<file path="src/rtl/qn_event_pkg.sv">
// Shared constants, layer codes and FSM state type for the event word serializer.
package qn_event_pkg;

    localparam int unsigned NTUBES = 32;
    localparam int unsigned TW     = 8;
    localparam int unsigned EVW    = NTUBES * TW;

    localparam logic [4:0] HDR_TAG  = 5'b11100;
    localparam logic [4:0] LAYER_3A = 5'b11000;
    localparam logic [4:0] LAYER_3B = 5'b11001;
    localparam logic [4:0] LAYER_4A = 5'b00100;
    localparam logic [4:0] LAYER_4B = 5'b00101;

    localparam logic [TW-1:0] NOHIT = 8'hFF;

    typedef enum logic [1:0] {
        IDLE,
        HDR,
        EMIT,
        DONE
    } ser_state_t;

    // Tubes come in groups of eight per layer, in event order 3A, 3B, 4A, 4B.
    function automatic logic [4:0] layer_code(input logic [1:0] grp);
        case (grp)
            2'd0:    layer_code = LAYER_3A;
            2'd1:    layer_code = LAYER_3B;
            2'd2:    layer_code = LAYER_4A;
            default: layer_code = LAYER_4B;
        endcase
    endfunction

endpackage

</file>
<file path="src/rtl/tube_word_fmt.sv">
// Combinational formatter: selects tube idx from the latched event and builds
// its tagged 16-bit word {layer_code, tube-in-layer, drift time}.
module tube_word_fmt
    import qn_event_pkg::*;
(
    input  logic [4:0]     idx,
    input  logic [EVW-1:0] shadow,
    output logic [15:0]    word
);

    logic [TW-1:0] tube_time;

    // Tube 0 sits in the most significant byte of the event.
    always_comb begin
        tube_time = '0;
        for (int unsigned k = 0; k < NTUBES; k++) begin
            if (idx == 5'(k))
                tube_time = shadow[EVW-1-TW*k -: TW];
        end
        word = {layer_code(idx[4:3]), idx[2:0], tube_time};
    end

endmodule

</file>
<file path="src/rtl/event_word_serializer.sv">
// Pops one 256-bit event and writes a header plus 32 tube words to the output FIFO,
// honouring word_afull. Define SERIALIZER_SKIP_NOHIT_EN to drop 8'hFF (no-hit) tubes.
module event_word_serializer
    import qn_event_pkg::*;
(
    input  logic           clk100,
    input  logic           rst,
    input  logic [EVW-1:0] ev_data,
    input  logic           ev_empty,
    output logic           ev_rd_en,
    input  logic           word_afull,
    output logic           word_wr_en,
    output logic [15:0]    word_data,
    output logic           busy,
    output logic [7:0]     seq
);

    ser_state_t     state;
    logic [4:0]     idx;
    logic [EVW-1:0] shadow;
    logic [15:0]    tube_word;
    logic [7:0]     seq_next;
    logic           last_tube;

    assign seq_next  = seq + 8'd1;
    assign last_tube = (idx == 5'(NTUBES - 1));

    tube_word_fmt u_fmt (
        .idx    (idx),
        .shadow (shadow),
        .word   (tube_word)
    );

    always_ff @(posedge clk100 or posedge rst) begin
        if (rst) begin
            state      <= IDLE;
            idx        <= '0;
            shadow     <= '1;
            ev_rd_en   <= 1'b0;
            word_wr_en <= 1'b0;
            word_data  <= '0;
            busy       <= 1'b0;
            seq        <= '0;
        end else begin
            ev_rd_en   <= 1'b0;
            word_wr_en <= 1'b0;
            case (state)
                IDLE: begin
                    if (!ev_empty) begin
                        shadow   <= ev_data;
                        ev_rd_en <= 1'b1;
                        busy     <= 1'b1;
                        state    <= HDR;
                    end
                end
                HDR: begin
                    if (!word_afull) begin
                        word_wr_en <= 1'b1;
                        word_data  <= {HDR_TAG, 3'b000, seq_next};
                        idx        <= '0;
                        state      <= EMIT;
                    end
                end
                EMIT: begin
`ifdef SERIALIZER_SKIP_NOHIT_EN
                    // No-hit tubes are skipped without waiting on backpressure.
                    if (tube_word[TW-1:0] == NOHIT || !word_afull) begin
                        if (tube_word[TW-1:0] != NOHIT) begin
                            word_wr_en <= 1'b1;
                            word_data  <= tube_word;
                        end
                        if (last_tube)
                            state <= DONE;
                        else
                            idx <= idx + 5'd1;
                    end
`else
                    if (!word_afull) begin
                        word_wr_en <= 1'b1;
                        word_data  <= tube_word;
                        if (last_tube)
                            state <= DONE;
                        else
                            idx <= idx + 5'd1;
                    end
`endif
                end
                DONE: begin
                    seq   <= seq_next;
                    busy  <= 1'b0;
                    state <= IDLE;
                end
                default: begin
                    busy  <= 1'b0;
                    state <= IDLE;
                end
            endcase
        end
    end

endmodule
</file>
<file path="config.mk">
export PLATFORM = asap7
export DESIGN_NAME = event_word_serializer
export DESIGN_NICKNAME = d
export VERILOG_FILES = /design/src/rtl/qn_event_pkg.sv /design/src/rtl/tube_word_fmt.sv /design/src/rtl/event_word_serializer.sv
export SDC_FILE = /design/constraint.sdc
export NUM_CORES = 1
export LEC_CHECK = 0
export BUFFER_PORTS_ARGS = -buffer_cell BUFx2_ASAP7_75t_R
export CAP_MARGIN = 10
export CORE_ASPECT_RATIO = 1.2
export CORE_MARGIN = 1
export CORE_UTILIZATION = 40
export CORNER = WC
export CTS_CLUSTER_SIZE = 12
export DETAILED_ROUTE_END_ITERATION = 8
export HOLD_SLACK_MARGIN = 10.0
export PLACE_DENSITY_LB_ADDON = 0.25
export SYNTH_ARGS = -nofsm -noshare
export SYNTH_HDL_FRONTEND = slang
export SYNTH_SLANG_ARGS = --single-unit
</file>
<file path="constraint.sdc">
# times in ps, capacitances in fF
create_clock -name clk100 -period 3210 [get_ports clk100]
set_clock_uncertainty 10 [all_clocks]
set_input_delay 642 -clock clk100 [delete_from_list [all_inputs] [get_ports clk100]]
set_output_delay 642 -clock clk100 [all_outputs]
set_load 1 [all_outputs]
</file>
==> reports/results.ini, run 1 <==
[synthesis]
seq_area_frac_synth_pct = 52.9
synth.cell_area_um2 = 206
synth.ff_latch_count = 288
syn_inst = 1284
ys_async_sr_fraction_pct = 100
yosys_most_used_dff = DFFASRHQNx1_ASAP7_75t_R
synth_cell_types = 37
post_synth.cell_area_avg_um2 = 0.161
yosys_warnings = 1

[setup_path]
worst_r2r_path_depth = 7
max_stage_delay_ps = 148
critical_path.startpoint_type = input port
critical_path.reg2reg.endpoint = word_data[3]
crit_type = input port to flop
critical_path.startpoint = ev_empty
crit_path_top_delay_cell = BUFx5_ASAP7_75t_R
worst_setup_path_endpoint = shadow[94]
timing.critical_path.fanout_max = 90
timing.rr.start = idx[3]
critPathArrivalTime_ps = 1191
timing.reg2reg.setup_slack_ps = 2401
worstSetupEndpointType = flop
timing.critical_path.required_ps = 3297
cells_along_the_critical_path = BUFx2, OR3x2, BUFx6f, BUFx5, NAND2x1, OA21x2

[drt]
route.detailed.drc = 0
detail_route.first_pass.iterations = 4
final_wirelength_um = 6200
route.detailed.vias_per_inst = 7.89
drtIter0Drc = 469
vias = 15637
antenna_violating_nets_post_route = 0
detail_route.wl_per_cell_um = 3.13

[cells_and_area]
layout.core_utilization_pct = 48.6
layout.cells.non_filler = 1983
fin_nets = 2062
layout.cell_area.non_filler_um2 = 247
fillCellCount = 2630
drive_above_1_share_pct = 41.5
mostFrequentLayoutCell = BUFx2_ASAP7_75t_R
area_growth_pct = 19.9
antenna_cells = 0
layout.cells.most_common_list = 293 x BUFx2_ASAP7_75t_R, 288 x DFFASRHQNx1_ASAP7_75t_R, 288 x TIEHIx1_ASAP7_75t_R

[pwr]
static-leakage-power_nw = 2330
power.total_mw = 0.434
power.density_nw_per_um2 = 1760
ir_drop_v = 0.000797

[placement]
dp_cells = 1955
place_hpwl_um = 4610
placed_area_um2 = 239
portBuffers = 285
globalplace.congestion = 0.605

[clock_tree]
cts_buffers = 27
postCtsSetupRepairBufs = 0
post_cts_hold_buffer_count = 0
cts_sinks = 288
clock_tree_from_tritoncts = done
cts-resized-gates = 0
cts-root-buf = BUFx8_ASAP7_75t_R
clk-insertion-delay-late_ps = 140
clock_transition_at_path_regs_ps = 19
cts_max_path_buffers = 3
cts-htree-levels = 1

[floorplanning]
floorplan.initialDensity_pct = 40.6
ios = 287
placeableCoreArea_um2 = 508
row_count = 91
die-area_um2 = 611
y_dimension_of_the_die_um = 26.9
chipWidth_um = 22.7

[sta]
timing.final.setup_violations = 0
final.period_utilization_pct = 34.4
period_needed_ps = 1103
slew-limit-headroom_pct = 5.74
grt_setup_unrepaired = false
max_slew.worst_pin.slew_ps = 302
report.final.hold_viol_count = 0
max_clock_freq_mhz = 906
timing.final.max_slew_violations = 0
fin_tns_setup_ps = 0

[global_routing]
grt_max_degree = 91
grt_usage_pct = 11.9
number_of_global_route_vias_before_repair = 13677
grt_pass1_wl_um = 8820
grt_overflow_total = 0

[job]
drv.max_cap_violation_count = 0

[run_status]
run_status = completed

[worst_hold_path]
min-delay-path-class = flop to flop

[cells in the mapped netlist (3+ instances only)]
| library cell | count | area, µm² |
|---|---|---|
| BUFx6f_ASAP7_75t_R | 5 | 0.729 |
| OA222x2_ASAP7_75t_R | 6 | 1.05 |
| OA22x2_ASAP7_75t_R | 47 | 6.85 |
| BUFx3_ASAP7_75t_R | 6 | 0.525 |
| AND4x1_ASAP7_75t_R | 19 | 1.94 |
| OR3x1_ASAP7_75t_R | 64 | 5.60 |
| XNOR2x2_ASAP7_75t_R | 12 | 1.92 |
| AO221x1_ASAP7_75t_R | 5 | 0.729 |
| DFFASRHQNx1_ASAP7_75t_R | 288 | 109 |
| OR4x1_ASAP7_75t_R | 18 | 1.84 |
| OR5x1_ASAP7_75t_R | 7 | 0.816 |
| AO32x1_ASAP7_75t_R | 4 | 0.467 |
| AND5x1_ASAP7_75t_R | 8 | 0.933 |
| AO21x1_ASAP7_75t_R | 21 | 1.84 |
| AO22x1_ASAP7_75t_R | 3 | 0.394 |
| NOR2x1_ASAP7_75t_R | 9 | 0.787 |
| OR2x2_ASAP7_75t_R | 11 | 0.962 |
| INVx1_ASAP7_75t_R | 37 | 1.62 |
| BUFx2_ASAP7_75t_R | 90 | 6.56 |
| OA33x2_ASAP7_75t_R | 24 | 3.50 |
| AOI21x1_ASAP7_75t_R | 4 | 0.467 |
| OA211x2_ASAP7_75t_R | 28 | 3.27 |
| OAI21x1_ASAP7_75t_R | 5 | 0.583 |
| NAND2x1_ASAP7_75t_R | 265 | 23.2 |
| AND2x2_ASAP7_75t_R | 15 | 1.31 |
| OA21x2_ASAP7_75t_R | 267 | 27.3 |
[critical path: cells and delay by family]
family	cells	cell delay, ps
simple gates	2	159
compound gates	1	39
buf+inv	3	259
[metal layers]
layer	vias to the layer above	global-route usage, %	routed length [µm]	share of wire, %
M1	5253	-	-	-
M2	8825	27.9	2140	34
M3	1317	23.0	2900	47
M4	234	3.76	818	13
M5	6	4.09	339	5.5
M6	2	0	0	0
M7	-	0.136	8	0.13
[area by class of cell]
cell class                      count  area, µm²  share of cell area, %
Multi-Input combinational cell    853       87.3                   35.3
Timing Repair Buffer              304       22.6                   9.14
Clock buffer                       27       8.22                   3.33
Tap cell                          182       5.31                   2.15
Inverter                           39       1.78                  0.720
Clock inverter                      1      0.146                 0.0590
Tie cell                          289       12.6                   5.11
Sequential cell                   288        109                   44.2
[stage by stage]
stage	setup slack, ps	hold slack (ps)
final	2107	75.0
after global routing	2121	76.5
after CTS	2152	74.7
after detailed placement	2015	74.8
after global placement	2018	73.9
after floorplan	108	69.1
[report_power, final]
part / internal [mW] / switching, mW
registers: 0.144 / 0.0310
clock network: 0.0430 / 0.0312
logic: 0.0977 / 0.0851
total: 0.285 / 0.147
[worst min-delay path by stage]
stage | from | endpoint | depth (start not counted)
6_report | word_data[13] | word_data[13] | 1
5_1_grt | word_data[6] | word_data[6] | 1
4_1_cts | word_data[1] | word_data[1] | 1
3_5_place_dp | word_data[1] | word_data[1] | 1
3_3_place_gp | word_data[1] | word_data[1] | 1
2_1_floorplan | word_data[0] | word_data[0] | 1
[registers in the layout, summed over array words and instances (netlist names)]
signal,flops
word_data,14
ev_rd_en,1
word_wr_en,1
busy,1
shadow,256
idx,5
state,2
seq,8
[cell families (layout without fill, tap and decap cells)]
kind of cell              Yosys count  count (layout)  synth area share (%)
and+or+nand+nor                   421             421                  18.4
buffers and inverters             141             371                  4.69
xor gates and xnor gates           12              12                 0.933
DFF                               288             288                  52.9
AOI/OAI and AO/OA                 420             420                  23.0
other                               2             289                0.0424
No activity file was read; power rests on OpenSTA's default activity.
==> run 2: changes to the inputs <==
Clock period 3210 ps to 920 ps, I/O delays scaled along.
==> reports/results.ini, run 2 (synthesis results as in run 1) <==
[setup_path]
critical_path.reg2reg.endpoint = word_data[3]
critical_path.startpoint_type = flop
max_stage_delay_ps = 188
timing.reg2reg.setup_slack_ps = 191
crit_path_top_delay_cell = DFFASRHQNx1_ASAP7_75t_R
critPathMostFrequentCell = AND5x1_ASAP7_75t_R
critical_path.startpoint = idx[0]
cells_along_the_critical_path = INVx1, NAND2x1, OR3x1, AND5x1, AND5x1, OA211x2, OAI22x1
path_buf_inv = 1
critPathArrivalTime_ps = 844
worst_setup_path_endpoint = word_data[3]
worst_r2r_path_depth = 7
timing.rr.start = idx[0]
timing.critical_path.required_ps = 1035
cpLargestDelayFamily = simple AND/OR/NAND/NOR gates
cp.depth = 7
crit_type = flop to flop
worstSetupEndpointType = flop
timing.critical_path.fanout_max = 20

[clock_tree]
cts_max_path_buffers = 3
cts-root-buf = BUFx8_ASAP7_75t_R
cts_sinks = 288
post_cts_hold_buffer_count = 0
clock_transition_at_path_regs_ps = 19
clock_tree_from_tritoncts = done
clk-insertion-delay-late_ps = 140
cts-htree-levels = 1
cts-resized-gates = 0
cts_buffers = 27
postCtsSetupRepairBufs = 0

[sta]
slew-limit-headroom_pct = 18.8
max_clock_freq_mhz = 1370
final.period_utilization_pct = 79.2
final.setup.worst_slack_ps = 191
fin_tns_setup_ps = 0
report.final.hold_viol_count = 0
grt_setup_unrepaired = false
timing.final.max_slew_violations = 0
max_slew.worst_pin.slew_ps = 260
period_needed_ps = 729
timing.final.setup_violations = 0

[cells_and_area]
layout.cell_area.non_filler_um2 = 248
largest_registers = shadow (256), word_data (14), seq (8)
layout.cells.most_common_list = 301 x BUFx2_ASAP7_75t_R, 288 x DFFASRHQNx1_ASAP7_75t_R, 288 x TIEHIx1_ASAP7_75t_R
area_growth_pct = 20.1
multiInputGateArea_um2 = 87.3
fillCellCount = 2623
antenna_cells = 0
largest_register_ffs = 256
fin_nets = 2068
drive_above_1_share_pct = 41.7
top_register = shadow
sequential_cell_area_in_the_final_layout_um2 = 109
mostFrequentLayoutCell = BUFx2_ASAP7_75t_R

[drt]
vias = 15828
detail_route.first_pass.iterations = 4
detail_route.wl_per_cell_um = 3.22
wirelength_m2_um = 2210
m3_length_um = 3050
final_wirelength_um = 6400
route.detailed.drc = 0
wl_m4_um = 852
antenna_violating_nets_post_route = 0
drtIter0Drc = 623
route.detailed.vias_per_inst = 7.96

[floorplanning]
floorplan.initialDensity_pct = 40.6
row_count = 91
placeableCoreArea_um2 = 508
ios = 287
die-area_um2 = 611
chipWidth_um = 22.7
y_dimension_of_the_die_um = 26.9

[global_routing]
grt_pass1_wl_um = 9000
grt_overflow_total = 0
grt_usage_pct = 12.2
number_of_global_route_vias_before_repair = 13695
grt_max_degree = 79

[worst_hold_path]
min-delay-path-class = input port to flop
hp-start = ev_data[12]

[pwr]
ir_drop_v = 0.00319
static-leakage-power_nw = 2350
power.total_mw = 1.52
power.density_nw_per_um2 = 6150

[placement]
place_hpwl_um = 4950
place_worst_setup_slack_ps = 219
portBuffers = 285
globalplace.congestion = 0.650
placed_area_um2 = 239

[run_status]
run_status = completed

[job]
drv.max_cap_violation_count = 0

[run 2: power by group]
group	total (mW)	internal (mW)	leakage (nW)	switching, mW
sequential	0.645	0.503	778	0.142
combinational	0.623	0.341	1390	0.281
clock	0.256	0.150	182	0.106
[run 2: area by class of cell]
type	instances	area share (%)
well taps	182	2.14
multi-input cells	853	35.2
tie cells	289	5.10
inverters	39	0.771
flip-flops and latches	288	44.1
repair buffers	310	9.29
clock inverters	1	0.0589
clock buffers	27	3.32
[run 2: through the flow]
stage / utilization (%) / hold slack [ps] / cells
5_1_grt: 48.8 / 60.4 / 1989
3_3_place_gp: 47.1 / 73.8 / 1961
2_1_floorplan: - / 69.1 / 1571
4_1_cts: 48.8 / 63.0 / 1989
6_report: 48.8 / 67.4 / 1989
3_5_place_dp: 47.1 / 73.8 / 1961
[run 2: how the worst min path moves through the flow]
stage               depth (start not counted)      endpoint
floorplan                                   1  word_data[0]
global placement                            1  word_data[0]
detailed placement                          1  word_data[0]
CTS                                         2    shadow[27]
global route                                2    shadow[56]
finish                                      2    shadow[12]
[run 2: per-layer routing]
layer	part of all wire, %	vias up	GRT usage (%)
M2	34	8889	28.7
M6	0	0	0
M7	0	-	0
M5	4.5	0	3.47
M3	48	1444	23.9
M1	-	5265	-
M4	13	230	4.25
==> run 3: changes to the inputs <==
Clock period 920 ps to 650 ps, I/O delays scaled along.
==> reports/results.ini, run 3 (synthesis results as in run 1) <==
[setup_path]
timing.critical_path.required_ps = 765
critical_path.startpoint_type = flop
cells_along_the_critical_path = INVx1, OR3x1, OA33x2, AND5x1, AND5x1, OA211x2, OAI22x1
worstSetupEndpointType = flop
cp.depth = 7
timing.critical_path.fanout_max = 17
critPathMostFrequentCell = AND5x1_ASAP7_75t_R
max_stage_delay_ps = 133
timing.rr.start = idx[3]
critical_path.startpoint = idx[3]
worst_setup_path_endpoint = word_data[3]
worst_r2r_path_depth = 7
critPathArrivalTime_ps = 743
crit_path_top_delay_cell = DFFASRHQNx1_ASAP7_75t_R
cpLargestDelayFamily = simple AND/OR/NAND/NOR gates
timing.reg2reg.setup_slack_ps = 22
crit_type = flop to flop
critical_path.reg2reg.endpoint = word_data[3]
path_buf_inv = 1

[pwr]
power.density_nw_per_um2 = 8260
power.total_mw = 2.19
ir_drop_v = 0.00368
static-leakage-power_nw = 2580

[placement]
portBuffers = 285
globalplace.congestion = 0.659
place_hpwl_um = 4950
dp_cells = 1987
place_worst_setup_slack_ps = 37.4

[cells_and_area]
largest_register_ffs = 256
largest_registers = shadow (256), word_data (14), seq (8)
mostFrequentLayoutCell = BUFx2_ASAP7_75t_R
area_growth_pct = 28.3
layout.cells.most_common_list = 508 x BUFx2_ASAP7_75t_R, 288 x DFFASRHQNx1_ASAP7_75t_R, 288 x TIEHIx1_ASAP7_75t_R
antenna_cells = 0
drive_above_1_share_pct = 48.0
fin_nets = 2289
top_register = shadow
layout.core_utilization_pct = 52.1
layout.cells.non_filler = 2210

[floorplanning]
die-area_um2 = 611
floorplan.initialDensity_pct = 40.6
y_dimension_of_the_die_um = 26.9
placeableCoreArea_um2 = 508
row_count = 91
ios = 287
chipWidth_um = 22.7

[clock_tree]
cts-root-buf = BUFx8_ASAP7_75t_R
clk-insertion-delay-late_ps = 145
clock_transition_at_path_regs_ps = 19
cts-htree-levels = 1
postCtsSetupRepairBufs = 0
cts_max_path_buffers = 3
cts_sinks = 288
cts_buffers = 27
clock_tree_from_tritoncts = done

[sta]
fin_tns_setup_ps = 0
timing.final.max_slew_violations = 0
period_needed_ps = 628
max_slew.worst_pin.slew_ps = 212
report.final.hold_viol_count = 0
grt_setup_unrepaired = false
final.setup.worst_slack_ps = 22.4
slew-limit-headroom_pct = 33.9
final.period_utilization_pct = 96.6
max_clock_freq_mhz = 1590
timing.final.setup_violations = 0

[worst_hold_path]
min-delay-path-class = input port to flop

[global_routing]
grt_max_degree = 65
grt_usage_pct = 12.2
grt_pass1_wl_um = 9050
grt_overflow_total = 0
number_of_global_route_vias_before_repair = 14232

[drt]
antenna_violating_nets_post_route = 0
drtIter0Drc = 604
route.detailed.vias_per_inst = 7.55
detail_route.wl_per_cell_um = 2.93
detail_route.first_pass.iterations = 4
vias = 16695
final_wirelength_um = 6480
route.detailed.drc = 0

[job]
drv.max_cap_violation_count = 0

[run_status]
run_status = completed

run 3: changes by cell type in the layout (fill, tap and decap cells not counted):
| cell | previous run | this run |
|---|---|---|
| BUFx2_ASAP7_75t_R | 301 | 508 |
| BUFx3_ASAP7_75t_R | 2 | 10 |
| BUFx6f_ASAP7_75t_R | 3 | 8 |
| BUFx5_ASAP7_75t_R | 4 | 5 |
| CKINVDCx14_ASAP7_75t_R | 0 | 1 |
| INVx13_ASAP7_75t_R | 1 | 0 |
run 3: worst min path at each step:
stage	from	to	slack, ps	depth (start not counted)
finish	ev_data[175]	shadow[175]	16	2
global route	ev_data[175]	shadow[175]	10	2
CTS	ev_data[19]	shadow[19]	10	2
detailed placement	word_data[0]	word_data[0]	74	1
global placement	word_data[0]	word_data[0]	74	1
floorplan	word_data[0]	word_data[0]	69	1
run 3: where the power goes:
group / switching (mW) / internal, mW / total, mW
clock network: 0.152 / 0.213 / 0.365
registers: 0.185 / 0.711 / 0.898
logic: 0.415 / 0.506 / 0.923
total: 0.752 / 1.43 / 2.19
run 3: per-stage QoR:
| step | hold WS, ps | instance area [µm²] |
|---|---|---|
| after floorplan | 69.1 | 219 |
| after global placement | 73.7 | 242 |
| after detailed placement | 73.6 | 242 |
| after CTS | 10.0 | 253 |
| after global routing | 10.1 | 265 |
| final | 16.1 | 265 |
run 3: worst reg2reg max path, stage by stage (launching register included):
cell                     delay (ps)
DFFASRHQNx1_ASAP7_75t_R         133
INVx1_ASAP7_75t_R               107
OR3x1_ASAP7_75t_R               106
OA33x2_ASAP7_75t_R               69
AND5x1_ASAP7_75t_R               61
AND5x1_ASAP7_75t_R               66
OA211x2_ASAP7_75t_R              45
OAI22x1_ASAP7_75t_R              17
run 3: cell type report:
type	count	area, µm²
sequential	288	109
clock inverter	1	0.146
fill	2539	244
tap	182	5.31
clock buffer	27	8.22
multi-input combinational	853	87.3
inverter	39	2.10
timing repair buffer	531	39.7
tie	289	12.6
run 3: what timing repair did:
action	in CTS	in global routing
resized for setup	0	0
hold buffers	41	154
hold endpoints to repair	41	154
run 3: layer usage:
| metal | vias to the layer above | global-route usage [%] | wire length (µm) |
|---|---|---|---|
| M1 | 5707 | - | - |
| M7 | - | 0.109 | 6 |
| M6 | 2 | 0 | 4 |
| M5 | 6 | 4.11 | 302 |
| M3 | 1516 | 23.9 | 3140 |
| M4 | 247 | 4.07 | 850 |
| M2 | 9217 | 28.3 | 2170 |
